--- config.mk ---
export PLATFORM = ihp-sg13g2
export DESIGN_NAME = fetch_exec_ctrl
export DESIGN_NICKNAME = d
export VERILOG_FILES = /design/src/rtl/fetch_exec_ctrl.sv
export SDC_FILE = /design/constraint.sdc
export NUM_CORES = 1
export LEC_CHECK = 0
export BUFFER_PORTS_ARGS = -buffer_cell sg13g2_buf_2
export CELL_PAD_IN_SITES_DETAIL_PLACEMENT = 1
export CELL_PAD_IN_SITES_GLOBAL_PLACEMENT = 1
export CORE_MARGIN = 20
export CORE_UTILIZATION = 38
export DETAILED_ROUTE_END_ITERATION = 16
export PLACE_DENSITY_LB_ADDON = 0.1
export SLEW_MARGIN = 20
export SYNTH_ARGS = -nofsm -noshare
export SYNTH_HDL_FRONTEND = slang
export SYNTH_SLANG_ARGS = --single-unit
export TNS_END_PERCENT = 10
--- constraint.sdc ---
create_clock -name clk -period 1.25 [get_ports clk]
set_input_delay 0.0625 -clock clk [delete_from_list [all_inputs] [get_ports clk]]
set_output_delay 0.0625 -clock clk [all_outputs]
set_load 0.1 [all_outputs]
--- src/rtl/fetch_exec_ctrl.sv ---
// Instruction-sequencing FSM for the 8-bit CPU: two-byte fetch over a byte-wide read
// handshake, decode, ALU/register-file strobes and a single PC update per instruction.
module fetch_exec_ctrl #(
  parameter int PC_W = 3
) (
  input  logic            clk,
  input  logic            rst_n,
  input  logic            start,
  input  logic [PC_W-1:0] pc,
  output logic            mem_req,
  output logic [PC_W-1:0] mem_addr,
  input  logic [7:0]      mem_rdata,
  input  logic            mem_valid,
  input  logic            zero_flag,
  output logic [15:0]     ir,
  output logic            alu_en,
  output logic            reg_we,
  output logic            PC_en,
  output logic            jump_en,
  output logic [PC_W-1:0] next_pc_value,
  output logic            halted,
  output logic            illegal_op,
  output logic [2:0]      state_dbg
);

  typedef enum logic [2:0] {
    S_IDLE    = 3'd0,
    S_FETCH0  = 3'd1,
    S_FETCH1  = 3'd2,
    S_DECODE  = 3'd3,
    S_EXEC    = 3'd4,
    S_WB      = 3'd5,
    S_ADVANCE = 3'd6,
    S_HALT    = 3'd7
  } state_t;

  state_t     state;
  state_t     state_nx;
  logic       jump_q;
  logic [3:0] opcode;
  logic       op_illegal;

  assign opcode        = ir[15:12];
  assign op_illegal    = !(opcode inside {4'h0, 4'h1, 4'h2, 4'h3, 4'h4, 4'hF});
  assign next_pc_value = {ir[PC_W-1:1], 1'b0};
  assign state_dbg     = state;

  // Read handshake: a byte transfers on every cycle where mem_req and mem_valid are both
  // high; mem_req and mem_addr stay fixed until then, and mem_valid is ignored otherwise.
  always_ff @(posedge clk or negedge rst_n) begin
    if (!rst_n) begin
      state  <= S_IDLE;
      ir     <= '0;
      jump_q <= 1'b0;
    end else begin
      state <= state_nx;
      if (state == S_FETCH0 && mem_valid) ir[15:8] <= mem_rdata;
      if (state == S_FETCH1 && mem_valid) ir[7:0]  <= mem_rdata;
      if (state == S_DECODE)
        jump_q <= (opcode == 4'h3) || (opcode == 4'h4 && zero_flag);
    end
  end

  always_comb begin
    state_nx   = state;
    mem_req    = 1'b0;
    mem_addr   = '0;
    alu_en     = 1'b0;
    reg_we     = 1'b0;
    PC_en      = 1'b0;
    jump_en    = 1'b0;
    halted     = 1'b0;
    illegal_op = 1'b0;
    case (state)
      S_IDLE: if (start) state_nx = S_FETCH0;
      S_FETCH0: begin
        mem_req  = 1'b1;
        mem_addr = pc;
        if (mem_valid) state_nx = S_FETCH1;
      end
      S_FETCH1: begin
        mem_req  = 1'b1;
        mem_addr = pc + PC_W'(1);
        if (mem_valid) state_nx = S_DECODE;
      end
      S_DECODE: begin
        illegal_op = op_illegal;
        case (opcode)
          4'h1:    state_nx = S_EXEC;
          4'h2:    state_nx = S_WB;
          4'hF:    state_nx = S_HALT;
          default: state_nx = S_ADVANCE;
        endcase
      end
      S_EXEC: begin
        alu_en   = 1'b1;
        state_nx = S_WB;
      end
      S_WB: begin
        reg_we   = 1'b1;
        state_nx = S_ADVANCE;
      end
      S_ADVANCE: begin
        PC_en    = 1'b1;
        jump_en  = jump_q;
        state_nx = S_FETCH0;
      end
      S_HALT: halted = 1'b1;
    endcase
  end

endmodule

# Yosys cells after proc, flatten, opt, wreduce, memory -nomap -nowiden
# Index checks and enable logic that the tools add are counted.
classes:
  n_reduce_logical: 11
  bitwise: 0
  mux: 13
  n_mul: 0
  shifts: 0
  add_sub_neg: 1
  n_eq_ne: 15
  magnitude_cmp: 0
  n_div: 0
ops:
  columns: ["op", "count"]
  rows:
  - ["$pmux 3 s7", 1]
  - ["$eq 3x3->1 const B", 4]
  - ["$mux 3", 3]
  - ["$eq 4x2->1 const B", 2]
  - ["$mux 1", 7]
  - ["$reduce_bool 7->1", 1]
  - ["$eq 3x2->1 const B", 2]
  - ["$ne 2x2->1 const B", 3]
  - ["$pmux 2 s3", 1]
  - ["$pmux 3 s2", 1]
  - ["$reduce_bool 6->1", 1]
  - ["$eq 4x1->1 const B", 1]
  - ["$eq 4x3->1 const B", 1]
  - ["$eq 4x4->1 const B", 1]
  - ["$logic_not 4->1", 1]
  - ["$reduce_and 4->1", 1]
  - ["$add 3x1->3 const B", 1]
  - ["$eq 3x1->1 const B", 1]
  - ["$logic_and 1x1->1", 3]
  - ["$logic_not 3->1", 1]
  - ["$reduce_or 2->1", 1]
  - ["$logic_not 1->1", 1]
  - ["$logic_or 1x1->1", 1]
word_totals:
  ramBits: 0
  output_inout_bits: 32
  memories: 0
  ff_bits: 20
  mem_bits_ro: 0
  latchBits: 0

# Longest topological paths before layout
# Gate-level depths: netlist of the first run.
logic_depth:
  ltp_word: 4
  mapped_depth: 5

# Worst setup path after synthesis of the first run
# OpenSTA, ideal clock, no wires.
synth_path:
  path_type: "reg-to-output"
  from: "register state[1], in the netlist state_dbg[1]"
  to: "output jump_en"
  t_required_ns: 1.188
  path_slack_ns: -0.467
  path_stages_with_launch: 5
  t_arrival_ns: 1.654
  cell_sequence: "dfrbpq_1 > buf_16 > nor2b_2 > and2_1 > and2_1"
synth_between:
  elab_chain_len: 2
synth_lines:
  columns: ["item", "line_no", "source"]
  rows:
  - ["from (decl)", "37", "state_t state;"]
  - ["from (signal assigned)", "56", "state <= state_nx;"]
  - ["$eq 3x3->1", "74", "case (state)"]
  - ["$mux 1", "74", null]
  - ["to (decl)", "19", "output logic jump_en,"]
# No other way between the ends.

# Worst setup path after layout of the first run
layout_path:
  from: "register state[1], in the netlist state_dbg[1]"
  to: "output illegal_op"
layout_between:
  elab_chain_len: 2
layout_lines:
  columns: ["item", "line_no", "source"]
  rows:
  - ["$eq 3x2->1", "74", null]
  - ["$mux 1", "74", null]
  - ["to (decl)", "22", "output logic illegal_op,"]
# No other way between the ends.

==> impl_metrics.toml, run 1 <==
[status]
status = "finished, final reports clean"

[clocking]
clkLatencyLatePin_ns = 0.19
clk_pin_slew_ns = 0.04
cts_inserted_buffers = 5
clock_path_buffers = 2
cts_tree = "done"
cts_root_buf = "buf_4"
ctsHtreeMaxLevel = 2
cts.sinks = 20

[synth]
synthCells = 101
netlist.area_leader.share_pct = 50.8
synth_seq_cells = 20
synth_cell_types = 27
ys_seq_area_share_pct = 50.8
yosysWarnings = 1
synth_area_leaders = "dfrbpq_1 51%, mux2_1 15%, o21ai_1 3.3%"
synth.avg_cell_area_um2 = 19.1
netlist_area_um2 = 1930
syn_nets = 117
yosysTopAreaCell = "dfrbpq_1"

[worst_setup_path]
worstPathArrival_ns = 1.06
start_kind = "register"
endpoint_kind = "output pin"
critPathKind = "register to output pin"
critPathMaxFanout = 6
worst_ep_required_time_ns = 1.19

[power]
p_seq_share_pct = 34.2
power.internal_uw = 2080
leakagePower_uw = 0.150
power.net_switching_uw = 2280
power_uw = 4360
swShare_pct = 52.3
powerDensity_nw_per_um2 = 1810
ir_drop_v = 0.0112
power_frac_comb_pct = 58.8
p_clk_share_pct = 7.0

[layout]
syn_to_final_growth_pct = 25.0
antenna_cells = 0
layout-drive-gt1-share_pct = 39.1
fin_nets = 172

[global_route]
grt_pass1_vias = 977
antenna_found_initial = 0
grt.overflow.total = 0
track_usage_pct = 4.98
grt_start_max_net_pins = 9
grt_pass1_wl_mm = 6.53

[die]
die_h_um = 111
start_util_pct = 39.9
coreArea_um2 = 4830
die_area_um2 = 12400
die_w_um = 111
rows = 18
taps = 0
ios = 48

[sta]
finClkSkew_ns = 0.00524
fmax_mhz = 887
layout_setup_ws_ns = 0.123
rsz0062_at_grt = "false"
hold_viol = 0
tightest_slew_ns = 0.220
fin_crit_ns = 1.13
drv_fanout = 0
finalMaxSlewViolations = 0
setup_viol = 0
fin_crit_sh_pct = 90.2
worst_slew_margin_rel_pct = 91.2

[detailed_routing]
drc = 0
totalWireLength_mm = 4.15
dr_total_vias = 821
postRouteAntennaNets = 0
dr.pass1.iters = 2
drt_iter0_drc = 34
via_per_inst = 5.26
wl_per_cell_um = 26.6

[worst_hold_path]
hp-class = "input pin to asynchronous set/reset pin"

[placement]
place_ws_ns = 0.238
gp_congestion = 0.520
port_buffers = 46
hpwl_mm = 3.42

[flow_run]
maxCapViolations = 0
## final cells by class
| class | instances | area [µm²] |
|---|---|---|
| fillers | 340 | 2420 |
| flip-flops and latches | 20 | 983 |
| multi-input cells | 66 | 804 |
| repair buffers | 56 | 497 |
| clock buffers | 7 | 87.1 |
| inverters | 6 | 32.7 |
| tie cells | 1 | 7.26 |
## layer usage
layer | track usage [%] | routed length, µm | vias up
Metal3 | 7.71 | 1830 | 4
Metal4 | 0 | 7 | 0
Metal1 | - | - | 463
Metal2 | 12.9 | 2310 | 354
Metal5 | 0 | 0 | -
## stage by stage
step           hold WS (ns)  utilization (%)  TNS (ns)  cells  instance area, µm²
2_1_floorplan         0.160                -     -1.41    101                1950
3_3_place_gp          0.261             47.8         0    148                2310
3_5_place_dp          0.260             47.8         0    148                2310
4_1_cts              0.0563             49.6         0    155                2400
5_1_grt              0.0470             49.9         0    156                2410
6_report             0.0662             49.9         0    156                2410
## worst paths after layout
| kind | from | cells past startpoint | end | slack, ns |
|---|---|---|---|---|
| min in group clk | mem_rdata[6] | 2 | ir[6] | 0.07 |
| worst min register to register | jump_q | 2 | jump_q | 0.29 |
| worst max register to register | state_dbg[1] | 4 | ir[5] | 0.27 |
| worst min-delay path | rst_n | 1 | ir[11] | 0.07 |
| max in group asynchronous | rst_n | 2 | ir[9] | 0.91 |
| worst max-delay path | state_dbg[1] | 5 | illegal_op | 0.12 |
## power groups by stage
stage / registers (µW) / logic [µW] / clock network (µW)
after floorplan: 2480 / 1190 / 0
after global placement: 1500 / 2560 / 0
after detailed placement: 1500 / 2580 / 0
after CTS: 1500 / 2580 / 321
after global routing: 1530 / 2670 / 354
final: 1490 / 2560 / 305
## worst max-delay path, cell delays in order (launching register included)
cell and delay (ns):
dfrbpq_2 0.21, buf_1 0.16, nand3b_1 0.15, nand2b_1 0.12
a21oi_2 0.07, buf_4 0.17
## sequential cells by signal, summed over array words and instances (netlist names)
register	cells
jump_q	1
state_dbg	3
ir	16
## layout by cell type, fill, tap and decap left out, types with 4 or more instances in the layout
master,n
o21ai_1,7
buf_1,11
nor2_1,6
mux2_1,16
buf_2,46
nand2b_1,4
buf_4,6
dfrbpq_1,18
inv_1,6
## synthesized netlist by cell type (all sizes together)
master  instances
and3            1
nor4            1
o21ai           7
a22oi           3
nand2b          5
dfrbpq         20
nand3b          3
a21oi           4
nor2            8
mux2           16
nor2b           4
nand2           3
nand4           1
tielo           1
xor2            2
buf             8
inv             6
xnor2           1
a221oi          1
and2            4
nor3            1
or3             1
## logic make-up (layout without fill, tap and decap cells)
family,count (synthesis),after routing,synth area share (%)
DFF,20,20,50.8
muxes,16,16,15.1
other,1,1,0.376
buffers and inverters,14,69,7.90
and+or+nand+nor,32,32,16.0
xor gates and xnor gates,3,3,2.26
AOI/OAI and AO/OA,15,15,7.61
## what timing repair did
item                                    CTS  global route
gates resized for setup                   0             1
endpoints found under the setup margin    0             1
setup buffers                             0             1
hold buffers                              0             0
Note: power is estimated with default switching activity, not from simulation.
==> inputs of run 2 (changes only) <==
--- a/config.mk
+++ b/config.mk
@@ -5,12 +5,12 @@
 export SDC_FILE = /design/constraint.sdc
 export NUM_CORES = 1
 export LEC_CHECK = 0
-export BUFFER_PORTS_ARGS = -buffer_cell sg13g2_buf_2
 export CELL_PAD_IN_SITES_DETAIL_PLACEMENT = 1
 export CELL_PAD_IN_SITES_GLOBAL_PLACEMENT = 1
 export CORE_MARGIN = 20
-export CORE_UTILIZATION = 38
+export CORE_UTILIZATION = 47
 export DETAILED_ROUTE_END_ITERATION = 16
+export DONT_BUFFER_PORTS = 1
 export PLACE_DENSITY_LB_ADDON = 0.1
 export SLEW_MARGIN = 20
 export SYNTH_ARGS = -nofsm -noshare
==> impl_metrics.toml, run 2 (synthesis results as in run 1) <==
[status]
status = "finished, final reports clean"

[sta]
worst_slew_margin_rel_pct = 82.7
hold_viol = 0
layout_setup_ws_ns = 0.0760
finalMaxSlewViolations = 0
fmax_mhz = 852
finClkSkew_ns = 0.00370
setup_viol = 0
tightest_slew_ns = 0.433
drv_fanout = 0
whs_ns = 0.0610
final.setup.tns_ns = 0
fin_crit_sh_pct = 93.9
fin_crit_ns = 1.17

[clocking]
cts_inserted_buffers = 5
cts_tree = "done"
cts.sinks = 20
clk_pin_slew_ns = 0.06
clock_path_buffers = 2
ctsHtreeMaxLevel = 2
cts_root_buf = "buf_2"
post_cts_resized = 0
clkLatencyLatePin_ns = 0.19

[global_route]
track_usage_pct = 5.83
busiest_layer = "Metal2"
grt_start_max_net_pins = 21
grtUsagemetal4_pct = 0
antenna_found_initial = 0
grt_util_metal2_pct = 15.7
grt_pass1_wl_mm = 6.74
grt.overflow.total = 0
grt_pass1_vias = 913
metal3_usage_pct = 8.58

[die]
ios = 48
coreArea_um2 = 3860
start_util_pct = 50.0
taps = 0
rows = 16
die_w_um = 104
die_h_um = 104
die_area_um2 = 10800

[placement]
gp_congestion = 0.559
hpwl_mm = 3.34
place_ws_ns = 0.284
port_buffers = 0
place_area_um2 = 2260

[layout]
antenna_cells = 0
seq_area_um2 = 983
syn_to_final_growth_pct = 32.5
fill_cells = 246
largest_reg_flops = 16
top_register = "ir"
final_area_um2 = 2550
fin_nets = 169
final_common_cell = "buf_1"
layout-drive-gt1-share_pct = 17.5
utilization_pct = 66.2
multi_input_area_um2 = 804
final_cell_mix = "31 x buf_1, 18 x dfrbpq_1, 16 x mux2_1"

[worst_setup_path]
reg2reg_to = "ir[0]"
path_buf_inv = 2
crit_family = "simple AND/OR/NAND/NOR gates"
worst_ep_required_time_ns = 1.19
critPathMaxFanout = 7
max_stage_delay_ns = 0.22
critPathKind = "register to output pin"
endpoint_kind = "output pin"
crit_slowest_cell = "dfrbpq_2"
reg2regPathDepth = 4
start_kind = "register"
reg2reg_slack_ns = 0.24
worstPathArrival_ns = 1.11
regToRegStartpoint = "state_dbg[0]"
crit_chain = "buf_1 -> nand3b_1 -> nand2b_1 -> a21oi_2 -> buf_8"

[detailed_routing]
wl_per_cell_um = 30.5
totalWireLength_mm = 4.70
drc = 0
postRouteAntennaNets = 0
drt_iter0_drc = 21
via_per_inst = 5.69
dr_total_vias = 876
dr.pass1.iters = 4

[power]
powerDensity_nw_per_um2 = 1720
leakagePower_uw = 0.0870
ir_drop_v = 0.0106

[worst_hold_path]
hold_end = "state_dbg[0]"
hold_start = "mem_valid"
hp-class = "input pin to register"
whs_path_depth = 3

[flow_run]
maxCapViolations = 0
[run 2: cell types whose count changed in the layout (fill, tap and decap cells not counted), sizes merged]
| cell | delta |
|---|---|
| dlygate4sd3 | +12 |
| buf | -14 |
[run 2: final cells by class]
cell class	instances	area share, %
Clock buffer	8	2.63
Inverter	6	1.28
Multi-Input combinational cell	66	31.5
Sequential cell	20	38.5
Tie cell	1	0.284
Timing Repair Buffer	53	25.9
[run 2: worst min-delay path: stages]
cell	delay, ns
o21ai_1	0.05
a21oi_1	0.07
a221oi_1	0.04
[run 2: timing repair]
item | in CTS | in global routing
setup buffers | 0 | 2
setup endpoints to repair | 0 | 1
hold buffers | 10 | 2
endpoints found under the hold margin | 34 | 2
[run 2: worst max path at each step]
stage	endpoint	cells past startpoint	start
floorplan	mem_addr[2]	4	state_dbg[1]
global placement	illegal_op	5	state_dbg[1]
detailed placement	ir[0]	4	state_dbg[0]
CTS	illegal_op	5	state_dbg[1]
global route	illegal_op	5	state_dbg[1]
finish	illegal_op	5	state_dbg[1]
[run 2: routing by layer]
layer	part of all wire (%)	wire [µm]
Metal3	43	2020
Metal5	0	0
Metal4	0.49	23
Metal2	56	2660
[run 2: metrics by stage]
stage               total power, µW  instances
global placement               4080        129
floorplan                      3670        101
detailed placement             4120        129
finish                         4400        154
CTS                            4400        147
global route                   4570        154
[run 2: power by group]
part	total (µW)	internal, µW	switching, µW
sequential	1480	1300	188
clock	248	106	141
combinational	2660	676	1990
==> inputs of run 3 (changes only) <==
--- a/config.mk
+++ b/config.mk
@@ -8,7 +8,8 @@
 export CELL_PAD_IN_SITES_DETAIL_PLACEMENT = 1
 export CELL_PAD_IN_SITES_GLOBAL_PLACEMENT = 1
 export CORE_MARGIN = 20
-export CORE_UTILIZATION = 47
+export CORE_UTILIZATION = 49
+export CTS_BUF_LIST = sg13g2_buf_2 sg13g2_buf_4 sg13g2_buf_8
 export DETAILED_ROUTE_END_ITERATION = 16
 export DONT_BUFFER_PORTS = 1
 export PLACE_DENSITY_LB_ADDON = 0.1
==> impl_metrics.toml, run 3 (synthesis results as in run 1) <==
[status]
status = "finished, final reports clean"

[global_route]
grt.overflow.total = 0
track_usage_pct = 6.65
grt_start_max_net_pins = 21
grt_pass1_wl_mm = 7.42
grt_pass1_vias = 940
antenna_found_initial = 0

[detailed_routing]
drc = 0
wl_per_cell_um = 37.9
postRouteAntennaNets = 0
via_per_inst = 6.53
wl_metal3_mm = 2.38
dr.pass1.iters = 4
totalWireLength_mm = 5.84
metal4_length_um = 199
drt-metal2-wl_mm = 3.27
dr_total_vias = 1005
drt_iter0_drc = 105

[clocking]
cts.sinks = 20
clk_pin_slew_ns = 0.06
postCtsSetupRepairBufs = 0
ctsHtreeMaxLevel = 2
cts_inserted_buffers = 5
cts_root_buf = "buf_2"
cts_tree = "done"
clock_path_buffers = 2
clkLatencyLatePin_ns = 0.21

[die]
coreArea_um2 = 3540
ios = 48
taps = 0
die_w_um = 103
rows = 15
start_util_pct = 54.5
die_h_um = 103
die_area_um2 = 10600

[sta]
hold_viol = 0
fin_crit_sh_pct = 94.9
drv_fanout = 0
tightest_slew_ns = 0.442
fin_crit_ns = 1.19
finClkSkew_ns = 0.00504
worst_slew_margin_rel_pct = 82.4
setup_viol = 0
finalMaxSlewViolations = 0
fmax_mhz = 843

[worst_setup_path]
critPathKind = "register to output pin"
reg2reg_slack_ns = 0.19
crit_chain = "buf_1 -> nand3b_1 -> nand2b_1 -> a21oi_2 -> buf_8"
path_buf_inv = 2
regToRegStartpoint = "state_dbg[1]"
crit_slowest_cell = "dfrbpq_2"
start_kind = "register"
reg2reg_to = "ir[11]"
worstPathArrival_ns = 1.12
endpoint_kind = "output pin"
worst_ep_required_time_ns = 1.19
reg2regPathDepth = 5
max_stage_delay_ns = 0.25
crit_family = "simple AND/OR/NAND/NOR gates"
critPathMaxFanout = 8

[layout]
final_common_cell = "buf_1"
final_cell_mix = "25 x buf_1, 17 x dfrbpq_1, 16 x mux2_1"
syn_to_final_growth_pct = 34.7
utilization_pct = 73.4
antenna_cells = 0
largest_reg_flops = 16
fin_nets = 169
top_register = "ir"
layout-drive-gt1-share_pct = 20.1
fill_cells = 203

[power]
ir_drop_v = 0.0144
leakagePower_uw = 0.0676
power_uw = 4540
powerDensity_nw_per_um2 = 1750

[worst_hold_path]
hp-class = "input pin to register"
hold_start = "mem_valid"
whs_path_depth = 2
hold_end = "state_dbg[0]"

[flow_run]
maxCapViolations = 0

[placement]
port_buffers = 0
gp_congestion = 0.540
hpwl_mm = 3.45
==> run 3: cell types whose count changed in the layout (fill, tap and decap cells not counted), sizes merged <==
cell         delta
dlygate4sd3     +3
buf             -3
==> run 3: what timing repair did <==
item	4_1_cts	5_1_grt
hold buffers	9	6
setup endpoints to repair	0	1
resized for setup	0	1
endpoints found under the hold margin	30	6
==> run 3: power by group <==
part	internal, µW	switching (µW)	total [µW]
clock network	125	153	278
registers	1300	211	1510
logic	685	2070	2750
total	2110	2430	4540
==> run 3: worst max path at each step <==
| stage | from | endpoint | slack, ns | cells after the start |
|---|---|---|---|---|
| floorplan | state_dbg[1] | mem_addr[2] | -0.26 | 4 |
| global placement | state_dbg[0] | ir[6] | 0.27 | 4 |
| CTS | state_dbg[0] | illegal_op | 0.03 | 5 |
| finish | state_dbg[0] | illegal_op | 0.06 | 5 |
| detailed placement | state_dbg[1] | ir[10] | 0.23 | 5 |
| global route | state_dbg[0] | illegal_op | -0.005 | 5 |
==> run 3: area by class of cell <==
| class | instances | area, µm² | area share (%) |
|---|---|---|---|
| clock buffer | 8 | 72.6 | 2.79 |
| tie | 1 | 7.26 | 0.279 |
| timing repair buffer | 53 | 697 | 26.8 |
| sequential | 20 | 985 | 37.9 |
| multi-input combinational | 66 | 804 | 30.9 |
| inverter | 6 | 32.7 | 1.26 |
==> run 3: per-stage QoR <==
stage	setup slack [ns]	cell area (µm²)	cells	hold WS (ns)	setup TNS, ns
after global routing	-0.00540	2600	154	0.00966	-0.00540
after CTS	0.0346	2480	145	0.000772	0
final	0.0643	2600	154	0.0110	0
after global placement	0.268	2260	128	0.168	0
after floorplan	-0.259	1950	101	0.160	-1.41
after detailed placement	0.227	2260	128	0.168	0
==> run 3: layer usage <==
layer | global-route usage (%) | vias up | part of all wire, %
Metal1 | - | 461 | -
Metal2 | 18.4 | 507 | 56
Metal3 | 9.43 | 37 | 41
Metal4 | 0 | 0 | 3.4
Metal5 | 0 | - | 0
